==> config.mk <==
export PLATFORM = asap7
export DESIGN_NAME = led_breathe_ctrl
export DESIGN_NICKNAME = d
export VERILOG_FILES = /design/src/rtl/led_breathe_ctrl.sv
export SDC_FILE = /design/constraint.sdc
export NUM_CORES = 1
export LEC_CHECK = 0
export ABC_AREA = 1
export ABC_CLOCK_PERIOD_IN_PS = 450
export BUFFER_PORTS_ARGS = -buffer_cell BUFx3_ASAP7_75t_R
export CAP_MARGIN = 20
export CORE_ASPECT_RATIO = 2
export CORE_UTILIZATION = 47
export CORNER = TC
export DETAILED_ROUTE_END_ITERATION = 12
export PLACE_DENSITY = 0.73
export SYNTH_ARGS = -nofsm -noshare
export SYNTH_HDL_FRONTEND = slang
export SYNTH_SLANG_ARGS = --single-unit
==> constraint.sdc <==
# times in ps, capacitances in fF
create_clock -name clock -period 450 [get_ports clock]
set_input_delay 22.5 -clock clock [delete_from_list [all_inputs] [get_ports clock]]
set_output_delay 22.5 -clock clock [all_outputs]
set_load 1 [all_outputs]
==> src/rtl/led_breathe_ctrl.sv <==
// Breathing-profile duty generator for the PWM LED stage: ramp up, hold, ramp down, hold, repeat.
// Settings arrive through a one-deep shadow register and are applied only at profile boundaries.
module led_breathe_ctrl #(
   parameter int unsigned      DIV_W    = 24,
   parameter logic [7:0]       DEF_MIN  = 8'd0,
   parameter logic [7:0]       DEF_MAX  = 8'd255,
   parameter logic [DIV_W-1:0] DEF_DIV  = 24'd48827,
   parameter logic [7:0]       DEF_HOLD = 8'd0
) (
   input  logic             clock,
   input  logic             reset_n,
   input  logic             enable,
   input  logic             cfg_valid,
   output logic             cfg_ready,
   input  logic [7:0]       cfg_min,
   input  logic [7:0]       cfg_max,
   input  logic [DIV_W-1:0] cfg_step_div,
   input  logic [7:0]       cfg_hold,
   output logic [7:0]       pwm_duty,
   output logic [2:0]       state,
   output logic             cycle_done
);

   typedef enum logic [2:0] {
      ST_IDLE    = 3'd0,
      ST_UP      = 3'd1,
      ST_HOLD_HI = 3'd2,
      ST_DOWN    = 3'd3,
      ST_HOLD_LO = 3'd4
   } state_t;

   state_t             state_r, state_s;
   logic [7:0]         duty_r, duty_s;
   logic [7:0]         hold_cnt_r, hold_cnt_s;
   logic               done_r, done_s;
   logic [DIV_W-1:0]   cnt_r, cnt_s;
   logic               tick_s;
   logic               apply_s;
   logic               xfer_s;

   logic [7:0]         act_min_r, act_max_r, act_hold_r;
   logic [DIV_W-1:0]   act_div_r;
   logic [7:0]         sh_min_r, sh_max_r, sh_hold_r;
   logic [DIV_W-1:0]   sh_div_r;
   logic               pending_r;
   logic [7:0]         eff_max_s;
   logic [7:0]         new_min_s;

   assign xfer_s     = cfg_valid && !pending_r;
   assign cfg_ready  = ~pending_r;
   assign pwm_duty   = duty_r;
   assign state      = state_r;
   assign cycle_done = done_r;

   // A min above max collapses the ramp to a constant duty of min.
   assign eff_max_s = (act_max_r > act_min_r) ? act_max_r : act_min_r;
   assign new_min_s = pending_r ? sh_min_r : act_min_r;
   assign tick_s    = (state_r != ST_IDLE) && (cnt_r == act_div_r);

   // Prescaler next count; held at zero while idle or disabled.
   always_comb begin
      cnt_s = cnt_r;
      if (!enable || (state_r == ST_IDLE)) begin
         cnt_s = {DIV_W{1'b0}};
      end else if (tick_s) begin
         cnt_s = {DIV_W{1'b0}};
      end else begin
         cnt_s = cnt_r + {{(DIV_W-1){1'b0}}, 1'b1};
      end
   end

   // Profile FSM next-state, duty and hold-counter logic.
   always_comb begin
      state_s    = state_r;
      duty_s     = duty_r;
      hold_cnt_s = hold_cnt_r;
      done_s     = 1'b0;
      apply_s    = 1'b0;
      if (!enable) begin
         state_s    = ST_IDLE;
         duty_s     = 8'd0;
         hold_cnt_s = 8'd0;
      end else begin
         case (state_r)
            ST_IDLE: begin
               apply_s    = pending_r;
               duty_s     = new_min_s;
               hold_cnt_s = 8'd0;
               state_s    = ST_UP;
            end
            ST_UP: begin
               if (tick_s) begin
                  if (duty_r < eff_max_s) begin
                     duty_s = duty_r + 8'd1;
                     if ((duty_r + 8'd1) == eff_max_s) begin
                        state_s = ST_HOLD_HI;
                     end else begin
                        state_s = ST_UP;
                     end
                  end else begin
                     state_s = ST_HOLD_HI;
                  end
               end else begin
                  state_s = ST_UP;
               end
            end
            ST_DOWN: begin
               if (tick_s) begin
                  if (duty_r > act_min_r) begin
                     duty_s = duty_r - 8'd1;
                     if ((duty_r - 8'd1) == act_min_r) begin
                        state_s = ST_HOLD_LO;
                     end else begin
                        state_s = ST_DOWN;
                     end
                  end else begin
                     state_s = ST_HOLD_LO;
                  end
               end else begin
                  state_s = ST_DOWN;
               end
            end
            ST_HOLD_HI, ST_HOLD_LO: begin
               if (tick_s) begin
                  if (hold_cnt_r == act_hold_r) begin
                     hold_cnt_s = 8'd0;
                     if (state_r == ST_HOLD_HI) begin
                        state_s = ST_DOWN;
                     end else begin
                        state_s = ST_UP;
                        done_s  = 1'b1;
                        apply_s = pending_r;
                        duty_s  = new_min_s;
                     end
                  end else begin
                     hold_cnt_s = hold_cnt_r + 8'd1;
                  end
               end else begin
                  hold_cnt_s = hold_cnt_r;
               end
            end
            default: begin
               state_s    = ST_IDLE;
               duty_s     = 8'd0;
               hold_cnt_s = 8'd0;
            end
         endcase
      end
   end

   // Profile state, duty, counters and completion pulse registers.
   always_ff @(posedge clock or negedge reset_n) begin
      if (!reset_n) begin
         state_r    <= ST_IDLE;
         duty_r     <= 8'd0;
         hold_cnt_r <= 8'd0;
         done_r     <= 1'b0;
         cnt_r      <= {DIV_W{1'b0}};
      end else begin
         state_r    <= state_s;
         duty_r     <= duty_s;
         hold_cnt_r <= hold_cnt_s;
         done_r     <= done_s;
         cnt_r      <= cnt_s;
      end
   end

   // Shadow capture and boundary application; transfer and apply never coincide.
   always_ff @(posedge clock or negedge reset_n) begin
      if (!reset_n) begin
         act_min_r  <= DEF_MIN;
         act_max_r  <= DEF_MAX;
         act_div_r  <= DEF_DIV;
         act_hold_r <= DEF_HOLD;
         sh_min_r   <= 8'd0;
         sh_max_r   <= 8'd0;
         sh_div_r   <= {DIV_W{1'b0}};
         sh_hold_r  <= 8'd0;
         pending_r  <= 1'b0;
      end else if (xfer_s) begin
         sh_min_r  <= cfg_min;
         sh_max_r  <= cfg_max;
         sh_div_r  <= cfg_step_div;
         sh_hold_r <= cfg_hold;
         pending_r <= 1'b1;
      end else if (apply_s) begin
         act_min_r  <= sh_min_r;
         act_max_r  <= sh_max_r;
         act_div_r  <= sh_div_r;
         act_hold_r <= sh_hold_r;
         pending_r  <= 1'b0;
      end
   end

endmodule

==> asap7_excerpts/config.mk <==
# Excerpt of asap7/config.mk
# A value set with ?= is a default, which the design's own settings replace.
export DONT_USE_CELLS          = *x1p*_ASAP7* *xp*_ASAP7*
export DONT_USE_CELLS          += SDF* ICG*
export IO_PLACER_H             ?= M4
export IO_PLACER_V             ?= M5
export MIN_ROUTING_LAYER       ?= M2
export MIN_CLK_ROUTING_LAYER   ?= M4
export MAX_ROUTING_LAYER       ?= M7
==> asap7_excerpts/tech.lef <==
# Excerpt of asap7/lef/asap7_tech_1x_201209.lef
LAYER M2
  TYPE ROUTING ;
  DIRECTION HORIZONTAL ;
  WIDTH 0.018 ;
  PITCH 0.045 0.036 ;
END M2
LAYER M3
  TYPE ROUTING ;
  DIRECTION VERTICAL ;
  PITCH 0.036 ;
  WIDTH 0.018 ;
END M3
LAYER M4
  TYPE ROUTING ;
  DIRECTION HORIZONTAL ;
  PITCH 0.048 ;
  WIDTH 0.024 ;
END M4
LAYER M5
  TYPE ROUTING ;
  DIRECTION VERTICAL ;
  PITCH 0.048 ;
  WIDTH 0.024 ;
END M5
LAYER M6
  TYPE ROUTING ;
  DIRECTION HORIZONTAL ;
  PITCH 0.064 ;
  WIDTH 0.032 ;
END M6
LAYER M7
  TYPE ROUTING ;
  DIRECTION VERTICAL ;
  PITCH 0.064 ;
  WIDTH 0.032 ;
  TYPE ROUTING ;
  DIRECTION VERTICAL ;
END M7
# Excerpt of asap7/lef/asap7sc7p5t_28_R_1x_220121a.lef
SITE asap7sc7p5t
  CLASS CORE ;
  SIZE 0.054 BY 0.270 ;
END asap7sc7p5t
==> asap7_excerpts/setRC.tcl <==
# Excerpt of asap7/setRC.tcl
# kohm/um and fF/um, for estimates until the routed wires are extracted.
set_layer_rc -layer M2 -resistance 4.62311E-02 -capacitance 1.84542E-01
set_layer_rc -layer M3 -resistance 3.63251E-02 -capacitance 1.53955E-01
set_layer_rc -layer M4 -resistance 2.03083E-02 -capacitance 1.89434E-01
set_layer_rc -layer M5 -resistance 1.93005E-02 -capacitance 1.71593E-01
set_layer_rc -layer M6 -resistance 1.18619E-02 -capacitance 1.76146E-01
set_layer_rc -layer M7 -resistance 1.25311E-02 -capacitance 1.47030E-01
set_wire_rc -signal -resistance 3.23151E-02 -capacitance 1.73323E-01
set_wire_rc -clock -resistance 5.13971E-02 -capacitance 1.44549E-01
==> asap7_excerpts/cells.lib <==
/* An excerpt, not the whole library; the values are those that the flow read. Cells: for some kinds
   of gate, the type with the most instances after synthesis. It also covers part of the worst setup
   path after synthesis. Some of that path's arcs have their delay table, with only the index points
   near the path's slews and loads. Of an arc's conditions, only those that set its delay on the
   path are kept. Further tables are examples, with their first few index points only. All files
   have the units and conditions of the first. Other cells, attributes and tables are omitted. */
/* asap7/lib/NLDM/asap7sc7p5t_AO_RVT_TT_nldm_211120.lib.gz */
library (asap7sc7p5t_AO_RVT_TT_nldm_211120) {
  delay_model : table_lookup;
  capacitive_load_unit (1,ff);
  leakage_power_unit : "1pW";
  time_unit : "1ps";
  voltage_unit : "1V";
  nom_temperature : 25;
  nom_voltage : 0.7;
  operating_conditions (PVT_0P7V_25C) {
    process : 1;
    temperature : 25;
    voltage : 0.7;
  }
  cell (AO21x1_ASAP7_75t_R) {
    area : 0.08748;
    leakage_power () {
      value : 121.333;
    }
    pin (Y) {
      direction : output;
      function : "(A1 * A2) + (B)";
    }
    pin (A1) {
      direction : input;
      capacitance : 0.556025;
    }
    pin (A2) {
      direction : input;
      capacitance : 0.57002;
    }
    pin (B) {
      direction : input;
      capacitance : 0.570737;
    }
  }
}
/* asap7/lib/NLDM/asap7sc7p5t_INVBUF_RVT_TT_nldm_220122.lib.gz */
library (asap7sc7p5t_INVBUF_RVT_TT_nldm_211120) {
  lu_table_template (delay_template_7x7_x1) {
    variable_1 : input_net_transition;
    variable_2 : total_output_net_capacitance;
  }
  cell (INVx1_ASAP7_75t_R) {
    area : 0.04374;
    pin (Y) {
      direction : output;
      function : "!A";
      timing () {
        related_pin : "A";
        timing_sense : negative_unate;
        timing_type : combinational;
        cell_rise (delay_template_7x7_x1) {
          index_1 ("40, 80");
          index_2 ("2.88, 5.76");
          values ( \
            "28.2361, 39.9619", \
            "38.7407, 54.3196" \
          );
        }
      }
    }
    pin (A) {
      direction : input;
      capacitance : 0.619928;
    }
  }
}
/* asap7/lib/NLDM/asap7sc7p5t_OA_RVT_TT_nldm_211120.lib.gz */
library (asap7sc7p5t_OA_RVT_TT_nldm_211120) {
  lu_table_template (delay_template_7x7_x1) {
    variable_1 : input_net_transition;
    variable_2 : total_output_net_capacitance;
  }
  cell (OAI21x1_ASAP7_75t_R) {
    area : 0.11664;
    leakage_power () {
      value : 140.085;
    }
    pin (Y) {
      direction : output;
      function : "(!A1 * !A2) + (!B)";
      timing () {
        related_pin : "B";
        timing_sense : negative_unate;
        timing_type : combinational;
        when : "(!A1 * A2)";
        cell_rise (delay_template_7x7_x1) {
          index_1 ("10, 20, 40");
          index_2 ("0.72, 1.44, 2.88");
          values ( \
            "7.60253, 9.22537, 12.1412", \
            "10.0604, 12.2765, 15.8883", \
            "13.3827, 16.5399, 21.5145" \
          );
        }
      }
    }
    pin (A1) {
      direction : input;
      capacitance : 1.1124;
    }
    pin (A2) {
      direction : input;
      capacitance : 0.952497;
    }
    pin (B) {
      direction : input;
      capacitance : 1.25069;
    }
  }
}
/* asap7/lib/NLDM/asap7sc7p5t_SEQ_RVT_TT_nldm_220123.lib */
library (asap7sc7p5t_SEQ_RVT_TT_nldm_220123) {
  power_lut_template (passive_power_template_7x1) {
    variable_1 : input_transition_time;
  }
  cell (DFFASRHQNx1_ASAP7_75t_R) {
    area : 0.37908;
    leakage_power () {
      value : 288.555;
    }
    pin (QN) {
      direction : output;
      function : "IQN";
    }
    pin (CLK) {
      direction : input;
      capacitance : 0.462899;
      internal_power () {
        when : "(!D * !RESETN * !SETN * !QN)";
        rise_power (passive_power_template_7x1) {
          index_1 ("5, 10");
          values ( \
            "0.267014, 0.264108" \
          );
        }
      }
    }
    pin (D) {
      direction : input;
      capacitance : 0.561679;
    }
    pin (RESETN) {
      direction : input;
      capacitance : 0.73979;
    }
    pin (SETN) {
      direction : input;
      capacitance : 1.07945;
    }
    ff (IQN,IQNN) {
      clear : "!SETN";
      clocked_on : "CLK";
      next_state : "!D";
      preset : "!RESETN";
    }
  }
}
/* asap7/lib/NLDM/asap7sc7p5t_SIMPLE_RVT_TT_nldm_211120.lib.gz */
library (asap7sc7p5t_SIMPLE_RVT_TT_nldm_211120) {
  lu_table_template (delay_template_7x7_x1) {
    variable_1 : input_net_transition;
    variable_2 : total_output_net_capacitance;
  }
  cell (NAND2x2_ASAP7_75t_R) {
    area : 0.1458;
    pin (Y) {
      direction : output;
      function : "(!A) + (!B)";
      timing () {
        related_pin : "A";
        timing_sense : negative_unate;
        timing_type : combinational;
        cell_rise (delay_template_7x7_x1) {
          index_1 ("20, 40");
          index_2 ("1.44, 2.88");
          values ( \
            "15.6461, 18.69", \
            "21.1904, 25.2834" \
          );
        }
      }
    }
    pin (A) {
      direction : input;
      capacitance : 1.92205;
    }
    pin (B) {
      direction : input;
      capacitance : 2.03952;
    }
  }
  cell (NOR2x1_ASAP7_75t_R) {
    area : 0.08748;
    leakage_power () {
      value : 82.0628;
    }
    pin (Y) {
      direction : output;
      function : "(!A * !B)";
      timing () {
        related_pin : "B";
        timing_sense : negative_unate;
        timing_type : combinational;
        cell_rise (delay_template_7x7_x1) {
          index_1 ("10, 20, 40");
          index_2 ("0.72, 1.44");
          values ( \
            "9.71345, 12.7294", \
            "12.2779, 15.8252", \
            "15.6756, 20.4139" \
          );
        }
      }
    }
    pin (A) {
      direction : input;
      capacitance : 1.00136;
    }
    pin (B) {
      direction : input;
      capacitance : 1.01718;
    }
  }
}
### After elaboration in Yosys (flattened, before gate mapping)

Index checks and enable logic that the tools add are counted.

| word-level totals | value |
|---|---|
| flip-flop bits (word level) | 141 |
| input port bits | 52 |
| output and inout bits | 13 |
| logic and storage cells | 93 |

| operators by class | value |
|---|---|
| add/subtract/negate cells | 4 |
| $lt $le $gt $ge | 3 |
| equal/unequal tests | 16 |
| mux-type cells | 40 |
| bitwise operators | 2 |
| reductions and logical operators | 14 |

Operators by type and width:

| kind | number |
|---|---|
| $mux W8 | 13 |
| $mux W24 | 2 |
| $pmux W8 S4 | 1 |
| $add A24 B1 Y24 const B | 1 |
| $eq A24 B24 Y1 | 1 |
| $eq A8 B8 Y1 | 3 |
| $mux W3 | 8 |
| $ne A3 B3 Y1 const B | 7 |
| $add A8 B1 Y8 const B | 2 |
| $gt A8 B8 Y1 | 2 |
| $pmux W8 S2 | 1 |
| $pmux W3 S4 | 1 |
| $mux W1 | 11 |
| $lt A8 B8 Y1 | 1 |
| $sub A8 B1 Y8 const B | 1 |
| $reduce_and A7 Y1 | 1 |
| $eq A3 B2 Y1 const B | 2 |
| $reduce_and A2 Y1 | 3 |
| $mux W2 | 2 |
| $reduce_or A2 Y1 | 2 |
| $eq A3 B1 Y1 const B | 1 |
| $eq A3 B3 Y1 const B | 1 |
| $logic_not A3 Y1 | 1 |
| $reduce_bool A3 Y1 | 1 |
| 7 further kinds | 10 |

### Logic depth before layout (Yosys ltp)

| logic depth | value |
|---|---|
| word-level depth | 8 |
| gate-level depth with buffers | 19 |
| depth with buffers taken out | 17 |

### Worst setup path before layout

OpenSTA, ideal clock, no wires.

| timing | value |
|---|---|
| path type | reg2reg |
| start | reg act_min_r[0] |
| end | reg duty_r[0], in the netlist pwm_duty[0] |
| library setup time | 22.7 ps |
| data arrival time | 432.8 ps |
| required time | 427.3 ps |
| slack | -5.6 ps |
| cell stages (with the launch flop) | 17 |
| buffers on the path | 1 |
| period minus slack after synthesis | 455.6 ps |
| path through | DFFASRHQNx1 > INVx1 > NAND2x1 > OAI21x1 > NOR3x1 > NAND2x2 > OAI21x1 > BUFx12f > NAND2x1 > AOI21x1 > NOR2x1 > NAND2x1 > NOR2x1 > AOI21x1 > AOI21x1 > OAI21x1 > NAND2x2 |

| on the way | value |
|---|---|
| longest elaborated chain between the ends | 6 |
| elaborated cells between the ends (all ways) | 13 |
| those cells by class | order compare: 3; eq/ne: 2; mux: 7; reduce/logical: 1 |

RTL lines:

| element | RTL line | RTL |
|---|---|---|
| start, declared | 41 | `logic [7:0] act_min_r, act_max_r, act_hold_r;` |
| start signal, assigned | 187 | `act_min_r <= sh_min_r;` |
| branches (longest 6 deep; another with $gt A8 B8 Y1) | -- |  |
| end signal, assigned | 161 | `duty_r <= duty_s;` |
| end, declared | 33 | `logic [7:0] duty_r, duty_s;` |

Parallel ways; which one is timed is not known. The select of a mux whose other input is x is not followed.
A chain may end at the register's enable or synchronous reset.

### Final worst setup path

| timing | value |
|---|---|
| start | reg act_max_r[0] |
| end | reg duty_r[1], in the netlist pwm_duty[1] |

| on the way | value |
|---|---|
| longest elaborated chain between the ends | 5 |

RTL lines:

| element | RTL line | RTL |
|---|---|---|
| start, declared | 41 |  |
| start signal, assigned | 188 | `act_max_r <= sh_max_r;` |
| $gt A8 B8 Y1 | 56 | `assign eff_max_s = (act_max_r > act_min_r) ? act_max_r : act_min_r;` |
| $mux W8 (*) | 56 |  |
| $lt A8 B8 Y1 (*) | 93 | `if (duty_r < eff_max_s) begin` |
| $ne A3 B3 Y1 (no line) (*) | -- |  |
| $reduce_and A7 Y1 (no line) (*) | -- |  |

Every way passes the cells marked *; elsewhere a longest branch is shown, timed or not.

### Cells and area after synthesis, for the excerpt's cell types

Instances and area:

| library cell | number | total area (um^2) |
|---|---|---|
| DFFASRHQNx1 | 141 | 53.450 |
| NOR2x1 | 129 | 11.285 |
| AO21x1 | 122 | 10.673 |
| OAI21x1 | 82 | 9.564 |
| INVx1 | 81 | 3.543 |
| NAND2x2 | 10 | 1.458 |
| other types (36) | 388 | 43.434 |
| all cells | 953 | 133.407 |

### Worst setup path after synthesis, arc by arc

OpenSTA, ideal clock, no wires.

| start of the path | value |
|---|---|
| path type | reg2reg |
| clock arrival at the launching flip-flop | 0.0 ps |

Arcs:

| library cell | arc | edge in and out | input transition (ps) | fanout | load capacitance (fF) | arc delay (ps) | output arrival (ps) |
|---|---|---|---|---|---|---|---|
| DFFASRHQNx1 | CLK->QN | rise->fall | 0.0 | 4 | 3.58 | 68.7 | 68.7 |
| INVx1 | A->Y | fall->rise | 42.6 | 5 | 4.12 | 34.1 | 102.8 |
| NAND2x1 | B->Y | rise->fall | 44.2 | 2 | 2.21 | 20.9 | 123.7 |
| OAI21x1 | B->Y | fall->rise | 24.9 | 1 | 1.23 | 12.6 | 136.3 |
| NOR3x1 | B->Y | rise->fall | 19.6 | 1 | 2.04 | 20.0 | 156.2 |
| NAND2x2 | B->Y | fall->rise | 26.8 | 9 | 10.04 | 33.9 | 190.2 |
| OAI21x1 | B->Y | rise->fall | 52.2 | 7 | 8.41 | 45.6 | 235.7 |
| BUFx12f | A->Y | fall->fall | 62.4 | 10 | 12.06 | 34.9 | 270.6 |
| NAND2x1 | B->Y | fall->rise | 14.5 | 2 | 1.67 | 15.7 | 286.3 |
| AOI21x1 | A1->Y | rise->fall | 22.0 | 2 | 1.97 | 17.0 | 303.3 |
| NOR2x1 | B->Y | fall->rise | 20.4 | 1 | 0.99 | 13.7 | 317.0 |
| NAND2x1 | B->Y | rise->fall | 16.4 | 1 | 1.01 | 10.5 | 327.5 |
| NOR2x1 | B->Y | fall->rise | 12.1 | 1 | 1.10 | 11.9 | 339.4 |
| AOI21x1 | A1->Y | rise->fall | 15.1 | 2 | 1.92 | 14.7 | 354.2 |
| AOI21x1 | A2->Y | fall->rise | 18.6 | 8 | 7.62 | 40.8 | 395.0 |
| OAI21x1 | A2->Y | rise->fall | 72.4 | 1 | 1.85 | 22.6 | 417.5 |
| NAND2x2 | A->Y | fall->rise | 26.1 | 1 | 0.56 | 15.3 | 432.8 |

| at the end point | value |
|---|---|
| data arrival time | 432.8 ps |
| required time | 427.3 ps |
| slack | -5.6 ps |

==> flow_summary.yaml <==
synth:
  yosys-top-cells-count: "141 x DFFASRHQNx1, 129 x NOR2x1, 122 x AO21x1"
  netlist_instances: 953
  synth_top_area_share_pct: 40.1
  yosysWarnings: 1
  synth_top_area_cell: "DFFASRHQNx1"
  synthMostInstantiatedCell: "DFFASRHQNx1"
  synth_flop_cell: "DFFASRHQNx1"
  ys_types: 42
  async_reset_ff_share_pct: 100
  syn_area_per_cell_um2: 0.140
  ys_seq_elements: 141
  netlist_area_um2: 133
  synthTopCellsByArea: "DFFASRHQNx1 40%, NOR2x1 8.5%, AO21x1 8.0%"
  seq_area_frac_synth_pct: 40.1
timing:
  min_period_ps: 433
  hold_viol_final: 0
  setup_violations: 0
  holdWs_ps: 1.49
  period_share_pct: 96.2
  slew_viol_final: 0
  totalNegativeSetupSlack_ps: 0
  worstMarginPinSlew_ps: 169
  max_slew_margin_pct: 47.2
  finalClockSkew_ps: 10.0
  fmax_mhz: 2310
  fin_ws_ps: 17.0
  rsz0062_at_grt: "no"
grt:
  grt_pass1_wl_mm: 4.63
  busiest_layer: "M3"
  grt_max_degree: 65
  use_m3_pct: 26.2
  grtUsagem2_pct: 17.8
  use_m4_pct: 1.95
  grt_pass1_vias: 9305
  track_usage_pct: 10.2
  grt_overflow: 0
cts:
  clock_latency_ps: 81
  cts_buffer_depth: 2
  cts.htree.levels: 4
  clockRootBuffer: "BUFx8"
  clock_sinks: 141
  cts_tree: "built"
  clkTransAtPathRegs_ps: 13
  cts-buffers-inserted: 17
critical_path:
  worst_path_max_delay_cell: "DFFASRHQNx1"
  cpPeakStageDelay_ps: 70
  r2r_start: "act_max_r[0]$_DFFE_PN1P_"
  worstSetupPathType: "flip-flop to flip-flop"
  cp_max_fo: 16
  critPathRequiredTime_ps: 510
  crit_start: "act_max_r[0]$_DFFE_PN1P_"
  crit_top_cell: "OAI21x1"
  path_cells: "INVx1, NOR2x1, OAI21x1, AOI21x1, NOR2x1, OAI21x1, BUFx6f, NOR2x1, OAI21x1, NAND2x1, NOR2x1, NAND2x1, OAI21x1, OAI21x1, BUFx6f, NAND3x1, NAND2x2"
  crit_arrival_ps: 493
  cp-end-kind: "flip-flop"
  startpoint_type: "flip-flop"
placed_design:
  preCtsSetupSlack_ps: 11.2
  io_buffers: 64
  gp_congestion: 0.554
  hpwlAfterDp_mm: 2.23
die:
  fp.dieH_um: 25.8
  start_util_pct: 47.8
  coreArea_um2: 279
  std_cell_rows: 87
  die-area_um2: 359
  io_pins: 65
  die_w_um: 13.9
power:
  p_seq_share_pct: 24.6
  p_int_mw: 1.50
  pwr-share-clk_pct: 17.6
  power_leakage_nw: 120
  switching_share_pct: 43.3
  p_switching_mw: 1.15
  p_comb_share_pct: 57.8
  p_per_area_nw_per_um2: 15800
  ir_drop_mv: 5.13
drt:
  firstDrtPassIters: 4
  drcViolationCount: 0
  via_per_inst: 6.31
  ant_nets: 0
  drt_iter0_drc: 186
  vias: 9550
  wirelength_mm: 2.92
  wl_per_cell_um: 1.93
worst_hold_path:
  holdCritStartpoint: "enable"
  min-delay-path-class: "input pin to flip-flop"
outcome:
  status: "completed"
layout:
  synthToLayoutAreaGrowth_pct: 26.2
  nNetsFinal: 1378
  antennaDiodeCount: 0
  nFillCells: 1395
  drive_gt1_share_pct: 32.2
run:
  max_cap_viol_count: 0
power groups by stage:
stage	logic, mW	registers (mW)	clock network (mW)
6_report	1.53	0.653	0.467
5_1_grt	1.60	0.663	0.482
4_1_cts	1.50	0.656	0.470
3_5_place_dp	1.42	0.662	0
3_3_place_gp	1.41	0.659	0
2_1_floorplan	1.28	0.623	0
cells in the final DEF, fill, tap and decap left out, types with 4 or more instances in the layout:
cell type	n
OAI21x1	82
AO32x1	4
AND2x2	25
NAND2x2	10
XOR2x2	23
OR3x1	9
BUFx2	145
DFFASRHQNx1	141
AND3x1	37
BUFx3	109
AND4x1	10
NAND2x1	77
NAND3x1	13
INVx2	16
NOR2x1	129
OA21x2	8
BUFx16f	16
XNOR2x2	37
AO21x1	122
AO22x1	5
TIEHIx1	141
BUFx6f	9
INVx3	5
AOI21x1	43
XNOR2x1	4
INVx1	78
timing repair:
item                                    CTS  global route
setup buffers                             0             7
endpoints found under the hold margin   101             1
gates resized for setup                   0             1
endpoints found under the setup margin    0             8
hold buffers                            143             1
logic make-up (layout without fill, tap and decap cells):
group | Yosys count | in the layout | synth area share (%)
AOI/OAI and AO/OA | 275 | 275 | 21.6
adders and majority gates | 3 | 3 | 0.295
buffers and inverters | 145 | 391 | 7.04
other | 1 | 141 | 0.0328
DFF | 141 | 141 | 40.1
and+or+nand+nor | 324 | 324 | 23.3
xor gates and xnor gates | 64 | 64 | 7.74
worst paths after layout:
path	end	slack, ps	depth (start not counted)
setup reg to reg	pwm_duty[1]$_DFFE_PN0P_	17	17
max in group asynchronous	sh_max_r[6]$_DFFE_PN0P_	332	4
min in group asynchronous	sh_div_r[10]$_DFFE_PN0P_	6	3
setup / recovery	pwm_duty[1]$_DFFE_PN0P_	17	17
hold / removal	state[0]$_DFFE_PN0P_	1	4
hold reg to reg	act_hold_r[4]$_DFFE_PN0P_	51	1
stage by stage:
stage          power, mW  cell area [um2]  cells  utilization [%]
2_1_floorplan       1.91              140   1093                -
3_3_place_gp        2.07              150   1330             53.8
3_5_place_dp        2.08              150   1330             53.8
4_1_cts             2.62              168   1505             60.1
5_1_grt             2.74              168   1513             60.3
6_report            2.65              168   1513             60.3
per-layer routing:
metal  part of all wire (%)  routed length (um)  vias up
M3                       63                1830      409
M1                        -                   -     3715
M6                        0                   0        0
M7                        0                   0        -
M4                      5.8                 168       56
M2                       29                 844     5370
M5                      2.5                  72        0
state kept, by name (all words and copies together) (netlist names):
register,flops
act_div_r,24
cnt_r,24
sh_div_r,24
act_hold_r,8
act_max_r,8
act_min_r,8
hold_cnt_r,8
pwm_duty,8
sh_hold_r,8
sh_max_r,8
sh_min_r,8
state,3
cycle_done,1
pending_r,1
area by class of cell:
| type | instances | area, um2 | area share, % |
|---|---|---|---|
| inverter | 96 | 4.56 | 2.71 |
| multi-input combinational | 666 | 70.5 | 41.9 |
| tie | 141 | 6.17 | 3.66 |
| clock inverter | 11 | 1.20 | 0.710 |
| tap | 174 | 5.07 | 3.01 |
| sequential | 141 | 53.5 | 31.7 |
| timing repair buffer | 263 | 21.4 | 12.7 |
| clock buffer | 21 | 5.96 | 3.54 |
worst max-delay path, delay by kind of cell (launching register included):
family | cells | cell delay [ps]
buffers and inverters | 3 | 86
and+or+nand+nor | 8 | 145
DFF | 1 | 70
AOI/OAI and AO/OA | 6 | 102
Note: power is estimated with default switching activity, not from simulation.
